### config.mk
export PLATFORM = asap7
export DESIGN_NAME = pipe_stage_chain
export DESIGN_NICKNAME = d
export VERILOG_FILES = /design/src/rtl/pipe_stage_chain.sv
export SDC_FILE = /design/constraint.sdc
export NUM_CORES = 1
export LEC_CHECK = 0
export ABC_AREA = 1
export BUFFER_PORTS_ARGS = -buffer_cell BUFx2_ASAP7_75t_R
export CAP_MARGIN = 20
export CORE_UTILIZATION = 60
export CORNER = TC
export DETAILED_ROUTE_END_ITERATION = 8
export MAX_ROUTING_LAYER = M5
export PLACE_DENSITY = 0.84
export SLEW_MARGIN = 15
export SYNTH_ARGS = -nofsm -noshare
export SYNTH_HDL_FRONTEND = slang
export SYNTH_SLANG_ARGS = --single-unit
### constraint.sdc
# times in ps, capacitances in fF
create_clock -name clk -period 500 [get_ports clk]
set_input_delay 25 -clock clk [delete_from_list [all_inputs] [get_ports clk]]
set_output_delay 25 -clock clk [all_outputs]
set_load 1 [all_outputs]
### src/rtl/pipe_stage_chain.sv
// Elastic valid/ready register chain: DEPTH stages of WIDTH-bit payload with
// bubble collapse, per-stage flush, registered occupancy and a saturating stall counter.
module pipe_stage_chain #(
  parameter int WIDTH = 32,
  parameter int DEPTH = 4,
  parameter int CNT_W = 16
) (
  input  logic                         clk,
  input  logic                         rst,
  input  logic                         in_valid,
  output logic                         in_ready,
  input  logic [WIDTH-1:0]             in_data,
  output logic                         out_valid,
  input  logic                         out_ready,
  output logic [WIDTH-1:0]             out_data,
  input  logic [DEPTH-1:0]             flush_mask,
  output logic [$clog2(DEPTH+1)-1:0]   occupancy,
  output logic [CNT_W-1:0]             stall_cnt,
  input  logic                         stall_clr
);

  localparam int OCC_W = $clog2(DEPTH + 1);

  logic [DEPTH-1:0] valid_q;
  logic [WIDTH-1:0] data_q [DEPTH];

  logic [DEPTH-1:0] eff_valid;
  logic [DEPTH-1:0] load;
  logic [DEPTH-1:0] src_valid;
  logic [WIDTH-1:0] src_data [DEPTH];
  logic [DEPTH-1:0] valid_d;
  logic             stall;

  function automatic logic [OCC_W-1:0] popcount(input logic [DEPTH-1:0] vec);
    logic [OCC_W-1:0] cnt;
    cnt = '0;
    for (int i = 0; i < DEPTH; i++) begin
      cnt = cnt + OCC_W'(vec[i]);
    end
    return cnt;
  endfunction

  function automatic logic [CNT_W-1:0] sat_inc(input logic [CNT_W-1:0] cnt);
    if (&cnt) begin
      return cnt;
    end
    return cnt + CNT_W'(1);
  endfunction

  // Ready ripples from the output back to the input; a local accumulator
  // keeps the chain free of bit-to-bit feedback within one vector.
  always_comb begin
    logic rdy;
    eff_valid = valid_q & ~flush_mask;
    load      = '0;
    rdy       = out_ready;
    for (int i = DEPTH - 1; i >= 0; i--) begin
      rdy     = ~eff_valid[i] | rdy;
      load[i] = rdy;
    end
  end

  always_comb begin
    src_valid    = '0;
    src_valid[0] = in_valid;
    src_data[0]  = in_data;
    for (int i = 1; i < DEPTH; i++) begin
      src_valid[i] = eff_valid[i-1];
      src_data[i]  = data_q[i-1];
    end
  end

  // A stage that does not load is necessarily live and unflushed, so holding
  // valid_q there is equivalent to holding its effective valid.
  always_comb begin
    valid_d = valid_q;
    for (int i = 0; i < DEPTH; i++) begin
      if (load[i]) begin
        valid_d[i] = src_valid[i];
      end
    end
  end

  assign in_ready  = load[0];
  assign out_valid = eff_valid[DEPTH-1];
  assign out_data  = data_q[DEPTH-1];
  assign stall     = out_valid & ~out_ready;

  // ---- stage registers: control ----
  always_ff @(posedge clk) begin
    if (rst) begin
      valid_q   <= '0;
      occupancy <= '0;
    end else begin
      valid_q   <= valid_d;
      occupancy <= popcount(valid_d);
    end
  end

  // ---- stage registers: payload (only captured with a live source) ----
  always_ff @(posedge clk) begin
    if (rst) begin
      for (int i = 0; i < DEPTH; i++) begin
        data_q[i] <= '0;
      end
    end else begin
      for (int i = 0; i < DEPTH; i++) begin
        if (load[i] && src_valid[i]) begin
          data_q[i] <= src_data[i];
        end
      end
    end
  end

  // ---- stall counter: clear wins over increment ----
  always_ff @(posedge clk) begin
    if (rst) begin
      stall_cnt <= '0;
    end else if (stall_clr) begin
      stall_cnt <= '0;
    end else if (stall) begin
      stall_cnt <= sat_inc(stall_cnt);
    end
  end

endmodule
* Word-level counts from Yosys, hierarchy flattened
Memories as Yosys holds them, arrays and structs flattened. Index checks and enable logic that the tools add are counted.
Word-level totals: flip-flop bits (word level) 23, memories kept 1, output and inout port bits 53, memory bits (writable) 128, logic and storage cells 59
Operators by class: add/subtract/negate cells 4, reductions and logical operators 7, equality and inequality tests 1, mux-type cells 27, bitwise gates (word level) 16
Memories:
- data_q | depth 4, width 32, read ports 4, clocked after Yosys merged registers in 0, wr ports 4, RTL line 25 | logic [WIDTH-1:0] data_q [DEPTH];
Operator list (count):
- $mux W32 | 4
- $mux W1 | 22
- $add A16 B1 Y16 const B | 1
- $mux W16 | 1
- $reduce_and A16 Y1 | 1
- $or A1 B1 Y1 | 8
- $not A1 Y1 | 5
- $and A4 B4 Y4 | 1
- $logic_and A1 B1 Y1 | 4
- $not A4 Y4 | 1
- $add A2 B1 Y3 | 1
- $add A3 B1 Y3 | 1
- $add A1 B1 Y2 | 1
- $ne A2 B2 Y1 const B | 1
- $reduce_and A2 Y1 | 1
- $reduce_or A2 Y1 | 1
- $and A1 B1 Y1 | 1

* Longest topological paths before layout
Gate-level depths: netlist (run 1).
depth after elaboration 12, depth in mapped cells 11, depth with buffers taken out 10

* Worst setup path after synthesis (run 1)
OpenSTA, ideal clock, no wires.
path kind reg-to-reg, from register stall_cnt[1], to register stall_cnt[10], data required time 478.4 ps, data arrival time 301.4 ps, stages on the path, launching flop included 11, path buffers 0, clock period less this slack 322.9 ps, setup slack 177.1 ps, cells stage by stage DFFHQNx1 > NOR2x2 > NAND2x2 > NOR2x2 > NAND3x2 > NOR2x2 > NAND3x2 > OAI21x1 > INVx3 > NAND2x1 > AOI21x1
Between the ends: cells in the longest elaborated chain, start to end 7, elaborated cells on any way between the ends 9
Ends and longest elaborated chain:
- start, declared | RTL line 18 | output logic [CNT_W-1:0] stall_cnt,
- start signal, assigned | RTL line 122 | stall_cnt <= sat_inc(stall_cnt);
- $reduce_and A16 Y1 | RTL line 44 | if (&cnt) begin
- $mux W1 | RTL line 44
- $mux W1 | RTL line 121 | end else if (stall) begin
- $mux W1 | RTL line 119 | end else if (stall_clr) begin
- $mux W1 | RTL line 117 | if (rst) begin
- $ne A2 B2 Y1 (no line)
- $reduce_and A2 Y1 (no line)
Parallel ways exist; a longest one is shown, timed or not. The select of a mux whose other input is x is not followed. A chain may end at the register's enable or synchronous reset.

==> results.md, run 1 <==
| Item | Reported |
|:---|:---|
| # DRC | 0 |
| Final setup vio count | 0 |
| Root cell of the clock tree | BUFx4_ASAP7_75t_R |
| Worst reg2reg endpoint | data_q[0][6] |
| Top FF cell, synth | DFFHQNx1_ASAP7_75t_R |
| Setup TNS Final | 0 ps |
| Setup slack of the critical path after layout | 130 ps |
| Time the final worst path needs with I/O delays and setup | 370 ps |
| Compound-Gate Fraction of Synth Area | 0.259 |
| HPWL after detailed placement | 923 um |
| Via/cell ratio | 6.37 |
| Biggest area contributors in the synthesized netlist | DFFHQNx1_ASAP7_75t_R 53%, OAI22x1_ASAP7_75t_R 11%, AO22x1_ASAP7_75t_R 10%, INVx1_ASAP7_75t_R 8.1%, BUFx2_ASAP7_75t_R 2.3% |
| Number of vias after detailed routing | 5,507 |
| Skew final | 5.49 ps |
| Critical path destination | data_q[0][6] |
| Number of port buffers | 93 |
| Cell taking the most area after synthesis | DFFHQNx1_ASAP7_75t_R |
| Leading cell types by count after synthesis | 155 x INVx1_ASAP7_75t_R, 151 x DFFHQNx1_ASAP7_75t_R, 64 x AO22x1_ASAP7_75t_R, 64 x OAI22x1_ASAP7_75t_R, 26 x BUFx2_ASAP7_75t_R |
| Dominant combinational cell family by area after synthesis | compound AO/OA/AOI/OAI gates |
| Number of standard cells in the final layout excluding fillers | 864 |
| Run status | complete, no violations |
| Clock net sink count | 151 |
| Total of max-cap violations | 0 |
| Effective utilization at floorplan | 0.613 |
| Initial detailed-routing violation count | 87 |
| Post-detailed-routing wire length | 1450 um |
| Number of detailed-route iterations in the first pass | 6 |
| Maximum number of buffers from clock root to sink | 2 |
| Req. time, crit path | 563 ps |
| Uppermost layer routed | M5 |
| Overall Global Routing Usage | 0.128 |
| DIE AREA | 190 sq um |
| DIE HEIGHT | 13.8 um |
| Most frequent cell after synthesis | INVx1_ASAP7_75t_R |
| Fin. max-slew vios | 0 |
| Data arrival time of the critical path | 433 ps |
| Worst IR Drop VDD | 3820 uV |
| Total length of routed M3 wires | 712 um |
| Core outline area | 136 sq um |
| Site row count | 43 |
| Worst hold path class | in -> reg |
| Die X | 13.8 um |
| Remaining number of nets flagged by the antenna check after routing | 0 |
| DRT M2 WL | 562 um |
| Kind of launch point of the worst setup path | flop |
| Parity-gate share of the synthesized area counting xor and xnor cells | 0.0173 |
| Share of the cycle needed by the critical path after routing | 0.740 |
| Synth-to-layout area growth | 24.9% |
| Sequential fraction of the synthesis area | 0.528 |
| Synthesis-stage register bit count | 151 |
| Weighted congestion at the end of routability-driven global placement | 0.565 |
| Least-Margin Pin Slew | 213 ps |
| Simple-gate share of the synthesized area | 0.0801 |
| Worst slew margin relative to its limit | 0.335 |
| Gr ovfl total | 0 |
| Fraction of synthesis flops using an asynchronous set or reset pin | 0 |
| Crit Path Category | reg -> reg |
| Placed Instances | 729 |
| Share of the synthesized area in the top cell type | 0.528 |
| Final hold violation count | 0 |
| Number of levels the H-tree was split into | 4 |
| FF-to-FF path depth | 8 |
| Area of the multi-input gates | 29.9 sq um |
| Netlist area before placement | 83.3 sq um |
| Top Ports | 94 |
| Vias in the first global route | 5,444 |
| Worst-skew pair later-pin latency | 84 ps |
| Maximum net fanout on the critical path | 19 |
| Number of warnings printed during yosys synthesis | 1 |
| Average instance area after synthesis | 0.144 sq um |
| Routed WL per cell | 1.67 um |
| Startpoint of the worst-slack reg-to-reg timing path | valid_q[3] |
| Origin of the worst setup path | valid_q[3] |
| Setup repair after global routing missed its margin | no |
| Clock transition at the registers of the reported paths | 16 ps |
| Static leakage power | 0.0894 uW |
| Ratio of cells with drive above 1 in the final layout | 0.343 |
| Maximum number of pins on one net before global-route repair | 33 |
| Adder-cell share of the synthesized area | 0.00245 |
| Area of all sequential standard cells | 44.0 sq um |
| Total CTS buffers | 17 |
| Worst setup timing slack at the placement stage | 148 ps |
| R2R Setup Slk | 130 ps |
| Distinct cells, synth | 27 |
| Fillcell total | 589 |
| Achievable clock frequency | 2700 MHz |
| TritonCTS clock tree | done |
| Total nets after synthesis | 620 |
| Number of instances in the synthesized netlist | 578 |
| Wire length of the first global-routing pass | 2450 um |
| M4 routed WL | 119 um |
| Power density over the cells | 7550 nW/um^2 |
| Number of diodes | 0 |
| Setup crit end kind | flop |
| # nets final | 807 |
[through the flow]
step                hold WS (ps)  power, uW  cell area [sq um]   util
finish                      5.92        786                104  0.765
global route                2.84        802                104  0.765
CTS                       0.0778        787                104  0.765
detailed placement          46.7        414               90.5  0.665
global placement            46.3        413               90.5  0.665
floorplan                   28.0        406               83.3      -
[layer usage]
metal	global-route usage	vias to the layer above
M7	-	-
M2	0.215	2928
M1	-	2232
M6	-	0
M5	0.0363	0
M4	0.0309	68
M3	0.198	279
[how the worst min path moves through the flow]
stage	from	end	slack, ps	cells past startpoint
CTS	rst	occupancy[2]	0.08	4
global route	flush_mask[0]	valid_q[1]	3	4
detailed placement	in_data[14]	data_q[0][14]	47	3
floorplan	in_data[0]	data_q[0][0]	28	2
global placement	in_data[18]	data_q[0][18]	46	3
finish	flush_mask[0]	valid_q[1]	6	4
[where the power goes]
group	switching [uW]	internal, uW
clock	147	223
combinational	22.8	21.2
sequential	5.43	366
[cell type report]
class | instances | area share
Sequential cell | 151 | 0.423
Inverter | 158 | 0.0669
Clock inverter | 9 | 0.0104
Tap cell | 86 | 0.0241
Multi-Input combinational cell | 238 | 0.287
Clock buffer | 23 | 0.0487
Timing Repair Buffer | 199 | 0.140
[critical path, stage by stage (launching register included)]
cell and delay, ps:
DFFHQNx1_ASAP7_75t_R 58, NOR2x2_ASAP7_75t_R 19, AND3x1_ASAP7_75t_R 30, AND3x1_ASAP7_75t_R 39, NAND2x1_ASAP7_75t_R 18, NAND2x1_ASAP7_75t_R 18
NAND2x1_ASAP7_75t_R 58, BUFx3_ASAP7_75t_R 66, OAI22x1_ASAP7_75t_R 28
[cells by family after synthesis]
| group | after synthesis |
|---|---|
| simple gates | 65 |
| compound gates | 163 |
| fa+ha+maj | 1 |
| xor+xnor | 9 |
| buf+inv | 189 |
| flops | 151 |
[registers in the layout, summed over array words and instances, names as in the netlist]
signal	flops
occupancy	3
data_q	128
stall_cnt	16
valid_q	4
[repair_timing]
action | in CTS | in global routing
hold endpoints to repair | 37 | 1
hold buffers | 102 | 1
resized for setup | 0 | 0
setup buffers | 0 | 0
[cell usage in the layout (no fill, tap or decap), drive strengths merged, types with 9 or more instances in the layout]
cell	instances
XOR2	9
OAI22	64
INV	166
OAI21	11
NOR2	21
NAND2	20
DFFHQN	151
AOI21	13
BUF	222
AO22	64
Power figures use the tool's default switching activity.
==> inputs of run 2 (changes only) <==
Settings changed: CORE_UTILIZATION 60 to 52, PLACE_DENSITY 0.84 to 0.78.
Clock period 500 ps to 340 ps, I/O delays scaled along.
==> results.md, run 2 (synthesis gave the netlist of run 1 again) <==
| Item | Reported | Delta |
|:---|:---|:---|
| Skew final | 4.92 ps | -0.569 ps |
| Effective utilization at floorplan | 0.533 | -0.0793 |
| Max reg flops | 128 | unchanged |
| Number of levels the H-tree was split into | 4 | unchanged |
| Post-layout util | 0.689 | -0.0766 |
| Wire length of the first global-routing pass | 2500 um | +2.0% |
| Clock net sink count | 151 | unchanged |
| Worst hold path class | in -> reg |  |
| Overall Global Routing Usage | 0.116 | -0.0119 |
| Total CTS buffers | 17 | unchanged |
| Power density over the cells | 11,000 nW/um^2 | +45% |
| Via/cell ratio | 6.16 | -3.4% |
| # DRC | 0 | unchanged |
| DIE AREA | 215 sq um | +13% |
| HPWL after detailed placement | 1000 um | +8.4% |
| Highest-count cells in the layout ignoring fill and taps | 227 x BUFx2_ASAP7_75t_R, 155 x INVx1_ASAP7_75t_R, 150 x DFFHQNx1_ASAP7_75t_R |  |
| Run status | complete, no violations |  |
| Delay-heaviest family, CP | simple AND/OR/NAND/NOR gates |  |
| Commonest non-fill, non-tap cell in the layout | BUFx2_ASAP7_75t_R |  |
| Setup crit end kind | flop |  |
| Least-Margin Pin Slew | 145 ps | -67.9 ps |
| Gr ovfl total | 0 | unchanged |
| # nets final | 848 | +5.1% |
| Total of max-cap violations | 0 | unchanged |
| Worst slew margin relative to its limit | 0.547 | +0.212 |
| Clock transition at the registers of the reported paths | 15 ps | about the same |
| Number of detailed-route iterations in the first pass | 3 | -3 |
| Core outline area | 156 sq um | +15% |
| Critical path's most frequent cell | NOR2x2_ASAP7_75t_R |  |
| Final setup vio count | 0 | unchanged |
| Fin. max-slew vios | 0 | unchanged |
| Achievable clock frequency | 3080 MHz | +14% |
| Critical-path cell with the highest stage delay | DFFHQNx1_ASAP7_75t_R |  |
| Req. time, crit path | 414 ps | -148 ps |
| Worst-skew pair later-pin latency | 83 ps | about the same |
| Root cell of the clock tree | BUFx4_ASAP7_75t_R |  |
| Fillcell total | 722 | +23% |
| Synth-to-layout area growth | 29.1% |  |
| Number of port buffers | 93 | unchanged |
| Initial detailed-routing violation count | 91 | +4.6% |
| Routed WL per cell | 1.63 um | -2.8% |
| Kind of launch point of the worst setup path | flop |  |
| Maximum number of buffers from clock root to sink | 2 | unchanged |
| Setup TNS Final | 0 ps | unchanged |
| Setup repair after global routing missed its margin | no |  |
| Share of the cycle needed by the critical path after routing | 0.954 | +0.214 |
| Number of diodes | 0 | unchanged |
| Die X | 14.7 um | +6.3% |
| Largest registers ranked by flip-flop count | data_q x128, stall_cnt x16, valid_q x4 |  |
| Weighted congestion at the end of routability-driven global placement | 0.585 | +3.5% |
| Peak per-stage delay on the critical path | 68 ps | +2 ps |
| Post-detailed-routing wire length | 1480 um | +2.5% |
| Vias in the first global route | 5,644 | +3.7% |
| Number of vias after detailed routing | 5,611 | +1.9% |
| Crit Path Category | reg -> reg |  |
| Top Ports | 94 | unchanged |
| Final hold violation count | 0 | unchanged |
| TritonCTS clock tree | done |  |
| Critical path cell sequence | NOR2x2 > NAND2x2 > NOR2x2 > NAND3x2 > NOR2x2 > NAND3x2 > OAI21x1 > BUFx4f > OAI21x1 > AOI21x1 |  |
| Register with the most flip-flops | data_q |  |
| Site row count | 46 | +7.0% |
| DIE HEIGHT | 14.7 um | +6.3% |
| Remaining number of nets flagged by the antenna check after routing | 0 | unchanged |
| Data arrival time of the critical path | 399 ps | -34 ps |
| Maximum number of pins on one net before global-route repair | 33 | unchanged |
| Ratio of cells with drive above 1 in the final layout | 0.377 | +0.0341 |
| Worst path bufs/invs | 1 | unchanged |
| Worst IR Drop VDD | 4320 uV | +13% |
| Worst Hold Slack | 2.78 ps | -3.14 ps |
| Time the final worst path needs with I/O delays and setup | 324 ps | -45.5 ps |
| Maximum net fanout on the critical path | 11 | -8 |
| Static leakage power | 0.0948 uW | +5.9% |
[run 2: cell count changes in the layout (fill, tap and decap cells not counted), moves of 2 or more]
| cell | delta |
|---|---|
| BUFx6f_ASAP7_75t_R | +2 |
| INVx5_ASAP7_75t_R | -3 |
| INVx3_ASAP7_75t_R | +2 |
| BUFx2_ASAP7_75t_R | +30 |
| BUFx10_ASAP7_75t_R | +3 |
| BUFx3_ASAP7_75t_R | +8 |
[run 2: stage by stage]
stage / cells / total power (uW) / instance area [sq um] / setup WS, ps
after floorplan: 578 / 597 / 83.3 / 17.1
after global placement: 746 / 610 / 91.7 / 21.0
after detailed placement: 746 / 610 / 91.7 / 11.6
after CTS: 910 / 1180 / 107 / 7.00
after global routing: 911 / 1200 / 108 / 0.665
final: 911 / 1180 / 108 / 15.5
[run 2: final cells by class]
cell class,count,area [sq um],area share
clock buffer,26,5.69,0.0528
clock inverter,6,0.481,0.00447
inverter,158,6.97,0.0648
multi-input combinational,238,29.9,0.278
sequential,151,44.0,0.409
tap,92,2.68,0.0249
timing repair buffer,240,17.8,0.166
[run 2: final timing paths]
| check | from | endpoint | slack [ps] | cells past startpoint |
|---|---|---|---|---|
| worst min-delay path | stall_clr | stall_cnt[3] | 3 | 4 |
| worst min register to register | data_q[0][17] | data_q[1][17] | 51 | 1 |
| worst max-delay path | stall_cnt[0] | stall_cnt[1] | 16 | 10 |
| worst max register to register | stall_cnt[0] | stall_cnt[1] | 16 | 10 |
[run 2: worst register-to-register path, stage by stage, from the launching register on]
cell,delay [ps]
DFFHQNx1_ASAP7_75t_R,68
NOR2x2_ASAP7_75t_R,22
NAND2x2_ASAP7_75t_R,24
NOR2x2_ASAP7_75t_R,25
NAND3x2_ASAP7_75t_R,27
NOR2x2_ASAP7_75t_R,24
NAND3x2_ASAP7_75t_R,24
OAI21x1_ASAP7_75t_R,30
BUFx4f_ASAP7_75t_R,39
OAI21x1_ASAP7_75t_R,20
AOI21x1_ASAP7_75t_R,14
[run 2: what timing repair did]
action                                  4_1_cts  5_1_grt
endpoints found under the setup margin        0        7
hold endpoints to repair                     39        1
setup buffers                                 0        0
gates resized for setup                       0        2
hold buffers                                132        1
[run 2: power breakdown]
| group | internal [uW] | total [uW] | switching [uW] |
|---|---|---|---|
| sequential | 539 | 547 | 7.96 |
| clock | 358 | 561 | 204 |
| combinational | 37.3 | 72.9 | 35.5 |
[run 2: per-layer routing]
layer  wire, um  up-vias  share of wire  global-route usage
M1            -     2314              -                   -
M2          582     2991           0.39               0.187
M3          742      235           0.50               0.185
M4           98       71          0.066              0.0292
M5           59        0          0.040              0.0328
M6            0        0              0                   -
M7            0        -              0                   -
==> inputs of run 3 (changes only) <==
Settings changed: ABC_AREA 1 to 0.
==> results.md, run 3 <==
| Item | Reported | Delta |
|:---|:---|:---|
| Run status | finished, violations left |  |
| Failing checks | negative setup slack |  |
| Fraction of synthesis flops using an asynchronous set or reset pin | 0 | unchanged |
| Most frequent cell after synthesis | DFFHQNx1_ASAP7_75t_R |  |
| Crit Path Category | reg -> reg |  |
| Maximum number of pins on one net before global-route repair | 65 | +97% |
| Worst path bufs/invs | 3 | +2 |
| Netlist area before placement | 85.2 sq um | +2.2% |
| Top FF cell, synth | DFFHQNx1_ASAP7_75t_R |  |
| Post-detailed-routing wire length | 1570 um | +5.9% |
| Fin. max-slew vios | 0 | unchanged |
| Number of vias after detailed routing | 5,929 | +5.7% |
| TritonCTS clock tree | done |  |
| Site row count | 47 | +2.2% |
| Delay-heaviest family, CP | simple AND/OR/NAND/NOR gates |  |
| Total CTS buffers | 17 | unchanged |
| Die X | 14.8 um | +0.96% |
| Ratio of cells with drive above 1 in the final layout | 0.468 | +0.0905 |
| Placed Instances | 758 | +1.6% |
| Initial detailed-routing violation count | 166 | +82% |
| Wire length of the first global-routing pass | 2590 um | +3.5% |
| Vias in the first global route | 5,675 | +0.55% |
| Biggest area contributors in the synthesized netlist | DFFHQNx1_ASAP7_75t_R 52%, OA211x2_ASAP7_75t_R 14%, NAND2x1_ASAP7_75t_R 10%, OAI22x1_ASAP7_75t_R 5.5%, INVx1_ASAP7_75t_R 4.6% |  |
| Skew final | 5.87 ps | +0.950 ps |
| Worst Hold Slack | 5.02 ps | +2.24 ps |
| Worst hold path class | in -> reg |  |
| Worst setup timing slack at the placement stage | 5.70 ps | -5.89 ps |
| Number of warnings printed during yosys synthesis | 1 | unchanged |
| Maximum net fanout on the critical path | 24 | +13 |
| Startpoint of the worst-slack reg-to-reg timing path | valid_q[2] |  |
| Number of standard cells in the final layout excluding fillers | 902 | -0.99% |
| Core outline area | 162 sq um | +3.5% |
| R2R Setup Slk | -2 ps | -17 ps |
| Number of detailed-route iterations in the first pass | 4 | +1 |
| Distinct cells, synth | 28 | +3.7% |
| Sequential fraction of the synthesis area | 0.517 | -0.0115 |
| Commonest non-fill, non-tap cell in the layout | BUFx2_ASAP7_75t_R |  |
| Origin of the worst setup path | valid_q[2] |  |
| Via/cell ratio | 6.57 | +6.7% |
| Weighted congestion at the end of routability-driven global placement | 0.584 | -0.14% |
| Share of the cycle needed by the critical path after routing | 1.00 | +0.0506 |
| Total of max-cap violations | 0 | unchanged |
| Power density over the cells | 10,900 nW/um^2 | -0.89% |
| Worst-skew pair later-pin latency | 84 ps | about the same |
| Time the final worst path needs with I/O delays and setup | 342 ps | +17.2 ps |
| Number of diodes | 0 | unchanged |
| Setup slack of the critical path after layout | -1.70 ps | -17.2 ps |
| Leading cell types by count after synthesis | 151 x DFFHQNx1_ASAP7_75t_R, 102 x OA211x2_ASAP7_75t_R, 98 x NAND2x1_ASAP7_75t_R |  |
| Max reg flops | 128 | unchanged |
| Clock transition at the registers of the reported paths | 17 ps | about the same |
| Critical path's most frequent cell | OR5x1_ASAP7_75t_R |  |
| Data arrival time of the critical path | 424 ps | +25 ps |
| Setup repair after global routing missed its margin | yes |  |
| Number of instances in the synthesized netlist | 600 | +3.8% |
| # DRC | 0 | unchanged |
| Average instance area after synthesis | 0.142 sq um | -1.5% |
| Setup TNS Final | -1.70 ps | -1.70 ps |
| Clock net sink count | 151 | unchanged |
| Number of port buffers | 93 | unchanged |
| Req. time, crit path | 422 ps | +8 ps |
| Maximum number of buffers from clock root to sink | 2 | unchanged |
| Worst reg2reg endpoint | data_q[0][21] |  |
| Synthesis-stage register bit count | 151 | unchanged |
| HPWL after detailed placement | 986 um | -1.4% |
| Largest registers ranked by flip-flop count | data_q x128, stall_cnt x16, valid_q x4 |  |
| Share of the synthesized area in the top cell type | 0.517 | -0.0115 |
| Worst slew margin relative to its limit | 0.558 | +0.0114 |
| FF-to-FF path depth | 8 | -2 |
| Remaining number of nets flagged by the antenna check after routing | 0 | unchanged |
| Top Ports | 94 | unchanged |
| Setup crit end kind | flop |  |
| Gr ovfl total | 0 | unchanged |
| Worst Hold Launch | flush_mask[0] |  |
| Register with the most flip-flops | data_q |  |
| Overall Global Routing Usage | 0.118 | +0.00226 |
| Hold Path Cell Cnt | 5 | +1 |
| DIE AREA | 219 sq um | +1.9% |
| Critical path cell sequence | OR5x1 > OR5x1 > BUFx3 > NAND2x2 > BUFx5 > NAND2x1 > OA211x2 > BUFx2 |  |
| Final hold violation count | 0 | unchanged |
| Peak per-stage delay on the critical path | 61 ps | -6 ps |
| Achievable clock frequency | 2930 MHz | -5.0% |
| Routed WL per cell | 1.74 um | +7.0% |
| Number of levels the H-tree was split into | 4 | unchanged |
| Effective utilization at floorplan | 0.527 | -0.00653 |
| Highest-count cells in the layout ignoring fill and taps | 202 x BUFx2_ASAP7_75t_R, 151 x DFFHQNx1_ASAP7_75t_R, 102 x OA211x2_ASAP7_75t_R |  |
| Hold Path Sink | valid_q[1] |  |
| Least-Margin Pin Slew | 141 ps | -3.64 ps |
| Cell taking the most area after synthesis | DFFHQNx1_ASAP7_75t_R |  |
| DIE HEIGHT | 14.8 um | +0.96% |
| Critical-path cell with the highest stage delay | OR5x1_ASAP7_75t_R |  |
| Kind of launch point of the worst setup path | flop |  |
| Root cell of the clock tree | BUFx4_ASAP7_75t_R |  |
| Static leakage power | 0.101 uW | +6.2% |
| Synth-to-layout area growth | 27.7% |  |
| Final setup vio count | 1 | +1 |
| # nets final | 837 | -1.3% |
| Total nets after synthesis | 642 | +3.5% |
| Worst IR Drop VDD | 3510 uV | -19% |
-- run 3: cell types whose count changed after synthesis, moves of 10 or more --
cell / change
OAI22x1_ASAP7_75t_R: -32
OR3x1_ASAP7_75t_R: +14
BUFx2_ASAP7_75t_R: +14
AO22x1_ASAP7_75t_R: -64
NAND2x1_ASAP7_75t_R: +80
NOR2x1_ASAP7_75t_R: -10
INVx1_ASAP7_75t_R: -65
AOI21x1_ASAP7_75t_R: -12
OA211x2_ASAP7_75t_R: +101
-- run 3: cell families after synthesis --
logic type | synth area share
AOI/OAI and AO/OA | 0.228
xor gates and xnor gates | 0.00188
adders and majority gates | 0.00240
buffers and inverters | 0.0863
DFF | 0.517
and+or+nand+nor | 0.165
-- run 3: how the worst max path moves through the flow --
stage               depth (start not counted)             to  slack [ps]
global placement                            7   occupancy[1]          16
global route                                8  data_q[0][21]          -5
detailed placement                          7   occupancy[1]           6
floorplan                                   7   occupancy[0]         -18
finish                                      8  data_q[0][21]          -2
CTS                                         8  data_q[0][21]           4
-- run 3: layer usage --
metal	global-route usage	routed length (um)	vias to the layer above
M1	-	-	2416
M2	0.206	621	3113
M3	0.176	752	328
M4	0.0286	130	72
M5	0.0329	66	0
M6	-	0	0
M7	-	0	-
-- run 3: cell type report --
cell class	count	area, sq um
Timing Repair Buffer	220	17.1
Tap cell	94	2.74
Sequential cell	151	44.0
Fill cell	736	52.9
Clock buffer	20	4.36
Inverter	90	3.95
Multi-Input combinational cell	315	33.9
Clock inverter	12	2.64
-- run 3: what timing repair did --
item / CTS / global route
endpoints found under the hold margin: 53 / 0
resized for setup: 0 / 5
setup endpoints to repair: 0 / 20
hold buffers: 109 / 0
setup buffers: 0 / 2
-- run 3: where the power goes --
part           total (uW)  internal (uW)  switching, uW
combinational        91.2           50.7           40.5
clock                 535            295            239
sequential            557            546           11.3
total                1180            892            291
-- run 3: metrics by stage --
step	power, uW	utilization	instance area [sq um]
3_3_place_gp	640	0.577	93.3
4_1_cts	1180	0.669	108
2_1_floorplan	627	-	85.2
3_5_place_dp	641	0.577	93.3
5_1_grt	1210	0.673	109
6_report	1180	0.673	109
-- run 3: tightest hold or removal path: stages --
cell and delay (ps):
BUFx2_ASAP7_75t_R 13, BUFx2_ASAP7_75t_R 18, BUFx2_ASAP7_75t_R 19, OAI21x1_ASAP7_75t_R 13, AND2x2_ASAP7_75t_R 21
